File: src/rtl/uart_packet_rx_if.sv
`timescale 1ns/1ps
// Regfile-side bus of the serial command receiver: strobes, address/data and status.
// The receiver drives it through the master modport; the regfile consumes it through slave.
interface uart_packet_rx_if;
   localparam int unsigned ADDR_W = 8;
   localparam int unsigned DATA_W = 8;

   logic              write;
   logic              read;
   logic [ADDR_W-1:0] write_addr;
   logic [DATA_W-1:0] write_data;
   logic [ADDR_W-1:0] read_addr;
   logic              frame_err;
   logic              parity_err;
   logic              busy;

   modport master (
      output write, read, write_addr, write_data, read_addr,
      output frame_err, parity_err, busy
   );

   modport slave (
      input write, read, write_addr, write_data, read_addr,
      input frame_err, parity_err, busy
   );
endinterface

File: src/rtl/uart_packet_rx.sv
`timescale 1ns/1ps
// Serial command receiver: 18-bit packets on posi become one-cycle regfile write/read strobes.
// Optional macro PARITY_CHECK_EN drops packets failing even parity and pulses parity_err.
module uart_packet_rx #(
   parameter int unsigned CLKS_PER_BIT = 16,
   parameter int unsigned SYNC_STAGES  = 2
) (
   input  logic             clk,
   input  logic             reset,
   input  logic             posi,
   uart_packet_rx_if.master rx_if
);
   localparam int unsigned CNT_W  = $clog2(CLKS_PER_BIT);
   localparam int unsigned BIT_W  = 5;
   localparam int unsigned BODY_W = 17;
   localparam int unsigned ADDR_W = 8;
   localparam int unsigned DATA_W = 8;

   localparam logic [CNT_W-1:0] HALF_LAST = CNT_W'(CLKS_PER_BIT / 2 - 1);
   localparam logic [CNT_W-1:0] FULL_LAST = CNT_W'(CLKS_PER_BIT - 1);
   localparam logic [CNT_W-1:0] CNT_ONE   = CNT_W'(1);
   localparam logic [BIT_W-1:0] BIT_ONE   = BIT_W'(1);
   localparam logic [BIT_W-1:0] PAR_BIT   = BIT_W'(BODY_W);

   typedef enum logic [1:0] {
      S_IDLE,
      S_START,
      S_DATA,
      S_STOP
   } state_e;

   state_e                  state_q;
   logic [SYNC_STAGES-1:0]  sync_q;
   logic [CNT_W-1:0]        clk_cnt_q;
   logic [BIT_W-1:0]        bit_cnt_q;
   logic [BODY_W-1:0]       body_q;
   logic                    write_q;
   logic                    read_q;
   logic [ADDR_W-1:0]       write_addr_q;
   logic [DATA_W-1:0]       write_data_q;
   logic [ADDR_W-1:0]       read_addr_q;
   logic                    frame_err_q;
   logic                    busy_q;
   logic                    rx;
   logic                    parity_ok;
`ifdef PARITY_CHECK_EN
   logic                    parity_bad_q;
   logic                    parity_err_q;
`endif

   assign rx = sync_q[SYNC_STAGES-1];

`ifdef PARITY_CHECK_EN
   assign parity_ok = ~parity_bad_q;
`else
   assign parity_ok = 1'b1;
`endif

   // Body bits land LSB first: body_q[0]=wrb, [8:1]=data, [16:9]=addr; the parity bit is not stored.
   always_ff @(posedge clk) begin
      if (reset) begin
         state_q      <= S_IDLE;
         sync_q       <= '1;
         clk_cnt_q    <= '0;
         bit_cnt_q    <= '0;
         body_q       <= '0;
         write_q      <= 1'b0;
         read_q       <= 1'b0;
         write_addr_q <= '0;
         write_data_q <= '0;
         read_addr_q  <= '0;
         frame_err_q  <= 1'b0;
         busy_q       <= 1'b0;
`ifdef PARITY_CHECK_EN
         parity_bad_q <= 1'b0;
         parity_err_q <= 1'b0;
`endif
      end else begin
         sync_q      <= {sync_q[SYNC_STAGES-2:0], posi};
         write_q     <= 1'b0;
         read_q      <= 1'b0;
         frame_err_q <= 1'b0;
`ifdef PARITY_CHECK_EN
         parity_err_q <= 1'b0;
`endif
         case (state_q)
            S_IDLE: begin
               if (!rx) begin
                  clk_cnt_q <= '0;
                  busy_q    <= 1'b1;
                  state_q   <= S_START;
               end
            end

            S_START: begin
               if (clk_cnt_q == HALF_LAST) begin
                  clk_cnt_q <= '0;
                  bit_cnt_q <= '0;
                  if (rx) begin
                     busy_q  <= 1'b0;
                     state_q <= S_IDLE;
                  end else begin
                     state_q <= S_DATA;
                  end
               end else begin
                  clk_cnt_q <= clk_cnt_q + CNT_ONE;
               end
            end

            S_DATA: begin
               if (clk_cnt_q == FULL_LAST) begin
                  clk_cnt_q <= '0;
                  bit_cnt_q <= bit_cnt_q + BIT_ONE;
                  if (bit_cnt_q == PAR_BIT) begin
`ifdef PARITY_CHECK_EN
                     parity_bad_q <= rx ^ (^body_q);
`endif
                     state_q <= S_STOP;
                  end else begin
                     body_q <= {rx, body_q[BODY_W-1:1]};
                  end
               end else begin
                  clk_cnt_q <= clk_cnt_q + CNT_ONE;
               end
            end

            S_STOP: begin
               if (clk_cnt_q == FULL_LAST) begin
                  clk_cnt_q <= '0;
                  bit_cnt_q <= '0;
                  busy_q    <= 1'b0;
                  state_q   <= S_IDLE;
                  if (!rx) begin
                     frame_err_q <= 1'b1;
                  end else if (!parity_ok) begin
`ifdef PARITY_CHECK_EN
                     parity_err_q <= 1'b1;
`endif
                  end else if (body_q[0]) begin
                     read_q      <= 1'b1;
                     read_addr_q <= body_q[16:9];
                  end else begin
                     write_q      <= 1'b1;
                     write_addr_q <= body_q[16:9];
                     write_data_q <= body_q[8:1];
                  end
               end else begin
                  clk_cnt_q <= clk_cnt_q + CNT_ONE;
               end
            end

            default: begin
               busy_q  <= 1'b0;
               state_q <= S_IDLE;
            end
         endcase
      end
   end

   assign rx_if.write      = write_q;
   assign rx_if.read       = read_q;
   assign rx_if.write_addr = write_addr_q;
   assign rx_if.write_data = write_data_q;
   assign rx_if.read_addr  = read_addr_q;
   assign rx_if.frame_err  = frame_err_q;
   assign rx_if.busy       = busy_q;
`ifdef PARITY_CHECK_EN
   assign rx_if.parity_err = parity_err_q;
`else
   assign rx_if.parity_err = 1'b0;
`endif

endmodule

File: src/flat_wrapper.sv
// flat-port wrapper written by rule: the top's interface ports become plain ports
module uart_packet_rx_flat 
#(
   parameter int unsigned CLKS_PER_BIT = 16,
   parameter int unsigned SYNC_STAGES  = 2
)
  (clk, reset, posi, rx_if_write, rx_if_read, rx_if_write_addr, rx_if_write_data, rx_if_read_addr, rx_if_frame_err, rx_if_parity_err, rx_if_busy);
  uart_packet_rx_if rx_if_i ();
  input  logic clk;
  input  logic reset;
  input  logic posi;
  output wire logic [$bits(rx_if_i.write)-1:0] rx_if_write;
  output wire logic [$bits(rx_if_i.read)-1:0] rx_if_read;
  output wire logic [$bits(rx_if_i.write_addr)-1:0] rx_if_write_addr;
  output wire logic [$bits(rx_if_i.write_data)-1:0] rx_if_write_data;
  output wire logic [$bits(rx_if_i.read_addr)-1:0] rx_if_read_addr;
  output wire logic [$bits(rx_if_i.frame_err)-1:0] rx_if_frame_err;
  output wire logic [$bits(rx_if_i.parity_err)-1:0] rx_if_parity_err;
  output wire logic [$bits(rx_if_i.busy)-1:0] rx_if_busy;
  assign rx_if_write = rx_if_i.write;
  assign rx_if_read = rx_if_i.read;
  assign rx_if_write_addr = rx_if_i.write_addr;
  assign rx_if_write_data = rx_if_i.write_data;
  assign rx_if_read_addr = rx_if_i.read_addr;
  assign rx_if_frame_err = rx_if_i.frame_err;
  assign rx_if_parity_err = rx_if_i.parity_err;
  assign rx_if_busy = rx_if_i.busy;
  uart_packet_rx #(.CLKS_PER_BIT(CLKS_PER_BIT), .SYNC_STAGES(SYNC_STAGES)) u_core (.clk(clk), .reset(reset), .posi(posi), .rx_if(rx_if_i));
endmodule
File: config.mk
export PLATFORM = asap7
export DESIGN_NAME = uart_packet_rx_flat
export DESIGN_NICKNAME = d
export VERILOG_FILES = /design/src/rtl/uart_packet_rx_if.sv /design/src/rtl/uart_packet_rx.sv /design/src/flat_wrapper.sv
export SDC_FILE = /design/constraint.sdc
export NUM_CORES = 1
export LEC_CHECK = 0
export BUFFER_PORTS_ARGS = -buffer_cell BUFx2_ASAP7_75t_R
export CAP_MARGIN = 10
export CORE_MARGIN = 1
export CORE_UTILIZATION = 29
export CORNER = BC
export DETAILED_ROUTE_END_ITERATION = 10
export SLEW_MARGIN = 20
export SYNTH_ARGS = -nofsm -noshare
export SYNTH_HDL_FRONTEND = slang
export SYNTH_SLANG_ARGS = --single-unit
File: constraint.sdc
# times in ps, capacitances in fF
create_clock -name clk -period 310 [get_ports clk]
set_input_delay 15.5 -clock clk [delete_from_list [all_inputs] [get_ports clk]]
set_output_delay 15.5 -clock clk [all_outputs]
set_load 1 [all_outputs]
After elaboration in Yosys (flattened, before gate mapping) --
Index checks and enable logic that the tools add are counted.
Storage, ports and cells: flip-flop bits (word level) 58, input bits 3, output and inout port bits 29, logic and storage cells 66
Operators by class: add/subtract/negate cells 2, equality and inequality tests 12, muxes and demuxes 23, bitwise gates (word level) 5, reductions and logical operators 12
Operators by type and width (number):
- 2-to-1 mux 5 bit | 3
- one-hot mux 5 bit (3 select lines) | 1
- 2-to-1 mux 2 bit | 6
- 2-to-1 mux 4 bit | 3
- one-hot mux 4 bit (3 select lines) | 1
- AND reduction 4 bit | 3
- != test 2 x 1 -> 1 bit (second input constant) | 5
- AND reduction 5 bit | 2
- one-hot mux 2 bit (4 select lines) | 1
- 2-to-1 mux 1 bit | 7
- nonzero test 3 bit | 2
- adder 5 x 1 -> 5 bit (second input constant) | 1
- equality test 5 bit (second input constant) | 1
- inverter 1 bit | 5
- adder 4 x 1 -> 4 bit (second input constant) | 1
- equality test 2 bit (second input constant) | 2
- equality test 4 x 3 -> 1 bit (second input constant) | 1
- equality test 4 bit (second input constant) | 1
- OR reduction 4 bit | 1
- one-hot mux 1 bit (3 select lines) | 1
- AND reduction 3 bit | 1
- OR reduction 3 bit | 1
- equality test 2 x 1 -> 1 bit (second input constant) | 1
- zero test 2 bit | 1
- other kinds (2) | 2

Longest topological paths before layout --
Gate-level depths: netlist (run 1).
depth after elaboration 4, mapped depth 8, gate-level depth less buffers 4

Worst setup path before layout (run 1) --
No wires, ideal clock.
path type reg2reg, start reg u_core.clk_cnt_q[2], end reg u_core.read_addr_q[0], in the netlist u_core.rx_if.read_addr[0], library setup time 15.2 ps, arrival time 190.2 ps, data required time 294.8 ps, path slack 104.6 ps, cell stages (with the launch flop) 9, buffers on the path 4, cells stage by stage DFFHQNx1 -> BUFx6f -> OR5x1 -> BUFx6f -> OR4x1 -> BUFx6f -> BUFx12f -> NAND2x1 -> OA211x2
On the way: longest elaborated chain between the ends 2
Ends and longest elaborated chain:
- start, declared | line uart_packet_rx.sv:34 | logic [CNT_W-1:0] clk_cnt_q;
- start signal, assigned | line uart_packet_rx.sv:106 | clk_cnt_q <= clk_cnt_q + CNT_ONE;
- start signal, assigned | line uart_packet_rx.sv:123 | clk_cnt_q <= clk_cnt_q + CNT_ONE;
- start signal, assigned | line uart_packet_rx.sv:148 | clk_cnt_q <= clk_cnt_q + CNT_ONE;
- equality test 4 bit | line uart_packet_rx.sv:128 | if (clk_cnt_q == FULL_LAST) begin
- AND reduction 4 bit (no line)
- end signal, assigned | line uart_packet_rx.sv:141 | read_addr_q <= body_q[16:9];
- end, declared | line uart_packet_rx.sv:41 | logic [ADDR_W-1:0] read_addr_q;
No other way between the ends. A chain may end at the register's enable or synchronous reset.

Worst setup path in the final report (run 1) --
start reg u_core.clk_cnt_q[0], end reg u_core.read_addr_q[7], in the netlist u_core.rx_if.read_addr[7]
Same word-level chain as after synthesis.

==> flow_summary.ini, run 1 <==
[outcome]
outcome = finished clean

[clock_network]
cts_buffer_depth = 2
htreeDepth = 3
cts_setup_buffers = 0
hold_buffers = 4
clk_latency_ps = 46
cts_buffers = 9
post_cts_resized = 0
root_buffer = BUFx4
cts_sinks = 58
clk_pin_slew_ps = 15
cts_tree = built

[detailed_routing]
drc = 0
vias_per_cell = 5.99
dr.first_iter.drc_count = 105
vias = 2386
first_pass_iters = 3
ant_nets = 0
totalWireLength_um = 602
wl_per_cell_um = 1.51

[layout]
drive_gt1_frac = 0.358
final_cell_mix = 59 x INVx1, 58 x DFFHQNx1, 42 x OA211x2, 35 x BUFx2, 30 x NAND2x1
fin_nets = 314
mostFrequentLayoutCell = INVx1
syn_to_final_growth_pct = 14.5
diodes = 0

[min_path]
hp-class = input pin to register

[placed_design]
numPortBuffers = 30
dp_hpwl_um = 396
gp_congestion = 0.499

[pwr]
p_int_mw = 0.519
p_clk_frac = 0.533
ir_worst_vdd_v = 0.00579
swShare = 0.186
total_power_mw = 0.637
power_density_nw_per_um2 = 15000
p_leak_nw = 27.6
pwr-share-comb = 0.020
p_sw_mw = 0.119
seq_power_share = 0.447

[setup_path]
worstPathRequired_ps = 347
max_stage_delay_ps = 70
worstSetupPathType = register to register
critPathSlowestCell = OR4x1
cp_data_arrival_time_ps = 278
rrSetupSlack_ps = 69
cp_max_fo = 17
crit_chain = OR5x1, OR4x1, NAND2x1, OA211x2
critPathLaunchType = register
cp-end-kind = register
cp_num_buf_inv = 0
critPathTopFamily = simple AND/OR/NAND/NOR gates

[grt]
grt_first_pass_wirelength_um = 995
grt_max_degree = 38
gr-total-overflow = 0
grt.total_usage = 0.0428
grt_pass1_vias = 2281

[synth]
syn-num-nets = 290
yosysSeqAreaShare = 0.457
synth_top_area_share = 0.457
yosysUniqueCellTypes = 31
synth-seq-cells = 58
syn_avg_cell_area_um2 = 0.129
syn_area_um2 = 37.0
synthCells = 287
post-synth-top-area-cell = DFFHQNx1
ys_top_cells_by_area = DFFHQNx1 46%, OA211x2 13%, NAND2x1 7.1%
ys_warn_count = 1

[floorplan]
dieArea_um2 = 177
coreArea_um2 = 124
rows = 41
die_w_um = 13.3
die_y_um = 13.3
io_pins = 32
start_util = 0.298

[timing]
period_share = 0.779
clock.fmax_mhz = 4140
hold_violations = 0
rsz0062_at_grt = false
finalMaxSlewViolations = 0
maxSlewHeadroom = 0.662
skew_ps = 2.95
tns_ps = 0
worst_slew_pin_slew_ps = 108
setup_viol = 0
finalCriticalPeriod_ps = 241

[flow_run]
cap_violations = 0
## synth_stat cells
master and number:
AOI22x1 3, BUFx12f 1, BUFx3 4, OR2x2 7, TIELOx1 1, OR4x2 1, INVx1 59, OR2x6 1
OA211x2 42, OA21x2 3, NOR3x1 1, OR5x1 2, BUFx2 12, AO32x1 2, DFFHQNx1 58, OR4x1 8
AO221x1 1, XOR2x2 1, OR3x1 19, AND5x1 2, OR3x4 1, NOR2x1 3, AOI21x1 1, AO21x1 3
AND3x1 6, AO33x2 1, BUFx6f 6, NAND2x1 30, OAI21x1 4, NOR2x2 1, AND2x2 3
## worst register-to-register path, stage delays in order (launching register included)
cell and delay (ps):
DFFHQNx1 58, OR5x1 61, OR4x1 71, NAND2x1 23
OA211x2 22
## metal layers
metal,vias to the layer above,track usage,wire [um],share of wire
M2,1275,0.0925,259,0.43
M3,87,0.0823,286,0.48
M7,-,0,0,0
M4,25,0.0233,40,0.066
M5,0,0.0130,15,0.025
M6,0,0,0,0
M1,999,-,-,-
## stage by stage
stage          instance area [um^2]  setup WS, ps  instances   util  hold slack (ps)
2_1_floorplan                  37.0           105        287      -             20.1
3_3_place_gp                   39.4          70.4        378  0.317             30.9
3_5_place_dp                   39.4          66.3        378  0.317             30.8
4_1_cts                        42.4          70.0        398  0.341             1.87
5_1_grt                        42.4          60.3        398  0.341             1.78
6_report                       42.4          68.6        398  0.341             2.52
## path summary, 6_finish.rpt
| path | startpoint | endpoint | cells after the start |
|---|---|---|---|
| worst max-delay path | u_core.clk_cnt_q[0] | u_core.rx_if.read_addr[7] | 4 |
| worst min-delay path | reset | u_core.clk_cnt_q[0] | 3 |
| worst max register to register | u_core.clk_cnt_q[0] | u_core.rx_if.read_addr[7] | 4 |
| worst min register to register | u_core.sync_q[0] | u_core.sync_q[1] | 1 |
## sequential cells by signal, indices dropped and copies added (netlist names)
name	flops
u_core.state_q	2
u_core.body_q	17
u_core.rx_if.frame_err	1
u_core.sync_q	2
u_core.rx_if.read	1
u_core.rx_if.busy	1
u_core.rx_if.write_data	8
u_core.rx_if.read_addr	8
u_core.rx_if.write	1
u_core.rx_if.write_addr	8
u_core.clk_cnt_q	4
u_core.bit_cnt_q	5
## area by class of cell
| type | instances | area, um^2 |
|---|---|---|
| fillers | 598 | 81.9 |
| flip-flops and latches | 58 | 16.9 |
| multi-input cells | 146 | 15.1 |
| clock buffers | 16 | 2.68 |
| repair buffers | 36 | 2.65 |
| inverters | 59 | 2.58 |
| well taps | 82 | 2.39 |
| tie cells | 1 | 0.0437 |
## power groups by stage
stage / Clock, mW / Sequential (mW) / Combinational (mW)
floorplan: 0 / 0.294 / 0.0133
global placement: 0 / 0.295 / 0.0115
detailed placement: 0 / 0.295 / 0.0115
CTS: 0.343 / 0.285 / 0.0126
global route: 0.352 / 0.285 / 0.0134
finish: 0.340 / 0.285 / 0.0126
## logic make-up (layout without fill, tap and decap cells)
family                    count (synthesis)  after routing  synth area share
and+or+nand+nor                          85             85             0.215
AOI/OAI and AO/OA                        60             60             0.189
buffers and inverters                    82            111             0.133
DFF                                      58             58             0.457
other                                     1              1           0.00118
xor gates and xnor gates                  1              1           0.00433
Note: power is estimated with default switching activity, not from simulation.
==> run 2: changes to the inputs <==
clock period = 200 ps   (was 310 ps; I/O delays follow)
==> run 2 against run 1 <==
Effect of this change:
- global-route usage up 0.16 points
- first-iteration DRC count down 29%
- clock skew rose by 0.071 ps
- combinational power increased by 92%
- hold slack worse by 0.44 ps
- critical path depth up 1
- critical endpoint is now u_core.rx_if.write_addr[6]
- largest cell class unchanged
- highest routed layer unchanged
==> flow_summary.ini, run 2 (synthesized netlist as in run 1, its figures left out) <==
[grt]
grt_max_degree = 42
grt_pass1_vias = 2312
grt.total_usage = 0.0444
use_m2 = 0.101
grt.m3_usage = 0.0812
gr-max-usage-layer = M2
m4_usage = 0.0168
grt_first_pass_wirelength_um = 1020
gr-total-overflow = 0

[pwr]
p_leak_nw = 29.8
total_power_mw = 0.962
p_clk_frac = 0.518
p_int_mw = 0.763
power_density_nw_per_um2 = 22000
p_sw_mw = 0.199
ir_worst_vdd_v = 0.00662
swShare = 0.206
seq_power_share = 0.457
pwr-share-comb = 0.025

[layout]
final_cells = 413
largest_register_ffs = 17
fill_cells = 578
syn_to_final_growth_pct = 18.0
largest_register = u_core.body_q
mostFrequentLayoutCell = INVx1
postLayoutCellArea_um2 = 43.7
drive_gt1_frac = 0.387
diodes = 0
utilization = 0.351
final_cell_mix = 59 x INVx1, 58 x DFFHQNx1, 42 x OA211x2, 35 x BUFx2, 30 x NAND2x1
fin_nets = 329

[timing]
setup_viol = 0
maxSlewHeadroom = 0.837
hold_violations = 0
clock.fmax_mhz = 5200
worst_slew_pin_slew_ps = 52.2
finalMaxSlewViolations = 0
skew_ps = 3.02
rsz0062_at_grt = false
finalCriticalPeriod_ps = 192
period_share = 0.961

[setup_path]
cp_data_arrival_time_ps = 230
worstSetupPathType = register to register
worstPathRequired_ps = 238
cp_max_fo = 32
cp-end-kind = register
critPathLaunchType = register
rrSetupSlack_ps = 8

[floorplan]
rows = 41
die_y_um = 13.3
die_w_um = 13.3
dieArea_um2 = 177
start_util = 0.298
coreArea_um2 = 124
io_pins = 32

[clock_network]
cts_buffer_depth = 2
cts_sinks = 58
clk_pin_slew_ps = 17
clk_latency_ps = 46
cts_tree = built
cts_buffers = 9
htreeDepth = 3
root_buffer = BUFx4

[detailed_routing]
drc = 0
ant_nets = 0
first_pass_iters = 4
dr.first_iter.drc_count = 75
totalWireLength_um = 616
vias = 2410
vias_per_cell = 5.84
wl_per_cell_um = 1.49

[placed_design]
gp_congestion = 0.495
place_area_um2 = 40.7
dp_hpwl_um = 420
place_inst = 391
numPortBuffers = 30

[flow_run]
cap_violations = 0

[min_path]
hp-class = input pin to register

[outcome]
outcome = finished clean
[run 2: area by class of cell]
class	instances	area (um^2)	area share
timing repair buffer	51	4.13	0.0944
multi-input combinational	146	15.1	0.346
tap	82	2.39	0.0547
sequential	58	16.9	0.387
tie	1	0.0437	0.00100
inverter	59	2.58	0.0591
clock buffer	13	2.26	0.0517
clock inverter	3	0.248	0.00567
[run 2: final timing paths]
check             cells after the start           startpoint                         end
setup / recovery                      5  u_core.clk_cnt_q[1]  u_core.rx_if.write_addr[6]
hold / removal                        4                reset          u_core.rx_if.write
setup reg to reg                      5  u_core.clk_cnt_q[1]  u_core.rx_if.write_addr[6]
hold reg to reg                       1     u_core.sync_q[0]            u_core.sync_q[1]
[run 2: through the flow]
step	setup TNS [ps]	worst slack (ps)	hold WS, ps
floorplan	-5.43	-5.43	14.6
global placement	0	8.97	26.0
detailed placement	0	6.37	26.1
CTS	0	9.05	0.804
global route	0	2.41	1.08
finish	0	7.75	2.08
[run 2: power groups by stage]
| stage | Sequential (mW) | Combinational [mW] | Clock [mW] |
|---|---|---|---|
| 2_1_floorplan | 0.455 | 0.0206 | 0 |
| 4_1_cts | 0.440 | 0.0241 | 0.502 |
| 5_1_grt | 0.440 | 0.0256 | 0.517 |
| 3_5_place_dp | 0.456 | 0.0218 | 0 |
| 3_3_place_gp | 0.456 | 0.0218 | 0 |
| 6_report | 0.440 | 0.0242 | 0.498 |
[run 2: timing repair]
action                                 in CTS  in global routing
endpoints found under the hold margin       8                  0
hold buffers                                5                  0
setup buffers                               0                  1
gates resized for setup                     0                  0
setup endpoints to repair                   0                  1
[run 2: critical path, stage by stage (launching register included)]
cell	delay, ps
DFFHQNx1	47
OR4x1	33
OR5x1	36
BUFx6f	21
NAND2x1	13
OA211x2	20
[run 2: routing by layer]
metal  wire length (um)  up-vias
M1                    -     1029
M2                  268     1243
M3                  285      108
M4                   42       30
M5                   20        0
M6                    0        0
M7                    0        -
==> run 3: changes to the inputs <==
CORE_UTILIZATION = 31   (was 29)
clock period = 190 ps   (was 200 ps; I/O delays follow)
==> run 3 against run 2 <==
Effect of this change:
- critical path depth is the same
- die area down 5.5%
- core utilization up 1.7 points
- register-to-register slack got worse by 5 ps
- cell area fell by 1.1%
- sequential power grew 5.5%
- combinational power is 5% higher
==> flow_summary.ini, run 3 (synthesized netlist as in run 1, its figures left out) <==
[min_path]
hp-class = input pin to register
hold-path-cell-count = 4
worstHoldStart = reset
min_to = u_core.rx_if.write

[clock_network]
clk_pin_slew_ps = 15
cts_buffer_depth = 2
cts_buffers = 9
root_buffer = BUFx4
clk_latency_ps = 45
cts_tree = built
cts_sinks = 58
htreeDepth = 3

[detailed_routing]
vias_per_cell = 5.92
totalWireLength_um = 623
ant_nets = 0
vias = 2445
wl_per_cell_um = 1.51
dr.first_iter.drc_count = 72
first_pass_iters = 3
drc = 0

[outcome]
outcome = finished clean

[placed_design]
numPortBuffers = 30
pre_cts_ws_ps = -5.82
gp_congestion = 0.497
dp_hpwl_um = 426
place_inst = 391

[timing]
clock.fmax_mhz = 5340
maxSlewHeadroom = 0.771
rsz0062_at_grt = false
finalWorstSetupSlack_ps = 2.67
fin_hold_ws_ps = 2.73
hold_violations = 0
finalMaxSlewViolations = 0
skew_ps = 2.85
tns_ps = 0
period_share = 0.986
worst_slew_pin_slew_ps = 73.1
finalCriticalPeriod_ps = 187
setup_viol = 0

[setup_path]
cp_data_arrival_time_ps = 231
worstSetupPathType = register to register
worstPathRequired_ps = 233
timing.rr.end = u_core.bit_cnt_q[1]
cp-end-kind = register
r2r_cells = 5
cp_max_fo = 5
timing.rr.start = u_core.clk_cnt_q[0]
critPathLaunchType = register
rrSetupSlack_ps = 3

[pwr]
ir_worst_vdd_v = 0.00710
p_clk_frac = 0.438
p_sw_mw = 0.193
seq_power_share = 0.533
p_int_mw = 0.677
p_leak_nw = 29.5
pwr-share-comb = 0.029
power_density_nw_per_um2 = 20100
swShare = 0.222

[layout]
diodes = 0
utilization = 0.369
drive_gt1_frac = 0.396
syn_to_final_growth_pct = 16.7
fin_nets = 332
final_cells = 413
mostFrequentLayoutCell = INVx1
largest_register_ffs = 17
largest_register = u_core.body_q
final_cell_mix = 59 x INVx1, 57 x DFFHQNx1, 42 x OA211x2, 35 x BUFx2, 30 x NAND2x1

[grt]
grt.total_usage = 0.0486
grt_first_pass_wirelength_um = 1050
gr-total-overflow = 0
grt_pass1_vias = 2355
grt_max_degree = 53

[floorplan]
io_pins = 32
start_util = 0.316
rows = 40
coreArea_um2 = 117
die_y_um = 12.9
dieArea_um2 = 167
die_w_um = 12.9

[flow_run]
cap_violations = 0
## run 3: what timing repair did
action | in CTS | in global routing
setup buffers | 0 | 1
endpoints found under the hold margin | 8 | 0
cloned | 1 | 0
endpoints found under the setup margin | 19 | 14
hold buffers | 5 | 0
gates resized for setup | 2 | 0
pin swaps | 0 | 1
## run 3: area by class of cell
cell class	count	area, um^2
inverter	59	2.58
timing repair buffer	53	4.30
fill	568	74.0
tie	1	0.0437
clock inverter	3	0.248
sequential	58	16.9
multi-input combinational	147	15.3
tap	80	2.33
clock buffer	12	1.50
## run 3: power by group through the flow
stage	logic (mW)	clock network [mW]	registers (mW)
final	0.0254	0.381	0.464
after global placement	0.0229	0	0.480
after CTS	0.0254	0.385	0.464
after floorplan	0.0217	0	0.479
after global routing	0.0270	0.399	0.463
after detailed placement	0.0231	0	0.480
## run 3: through the flow
stage               total power, mW  area, um^2
floorplan                     0.501        37.3
global placement              0.503        40.9
detailed placement            0.503        40.9
CTS                           0.874        43.1
global route                  0.889        43.2
finish                        0.870        43.2
## run 3: worst max path at each step
stage                   startpoint                         to  cells after the start  slack, ps
3_5_place_dp   u_core.clk_cnt_q[1]           u_core.body_q[5]                      4         -6
3_3_place_gp   u_core.clk_cnt_q[1]           u_core.body_q[5]                      4         -4
6_report       u_core.clk_cnt_q[0]        u_core.bit_cnt_q[1]                      5          3
2_1_floorplan  u_core.clk_cnt_q[2]  u_core.rx_if.read_addr[0]                      8        -15
5_1_grt        u_core.clk_cnt_q[0]        u_core.bit_cnt_q[1]                      5          1
4_1_cts        u_core.clk_cnt_q[1]  u_core.rx_if.read_addr[1]                      5          1
## run 3: routing by layer
metal	share of wire	track usage	wire [um]	vias to the layer above
M7	0	0	0	-
M6	0	0	0	0
M5	0.032	0.0194	20	0
M2	0.42	0.103	262	1298
M4	0.055	0.0190	34	26
M3	0.49	0.0966	305	86
M1	-	-	-	1035
## run 3: critical path, stage by stage (launching register included)
cell	delay, ps
DFFHQNx1	45
BUFx3	22
OR3x4	33
OR4x2	32
AO32x1	23
AO33x2	30
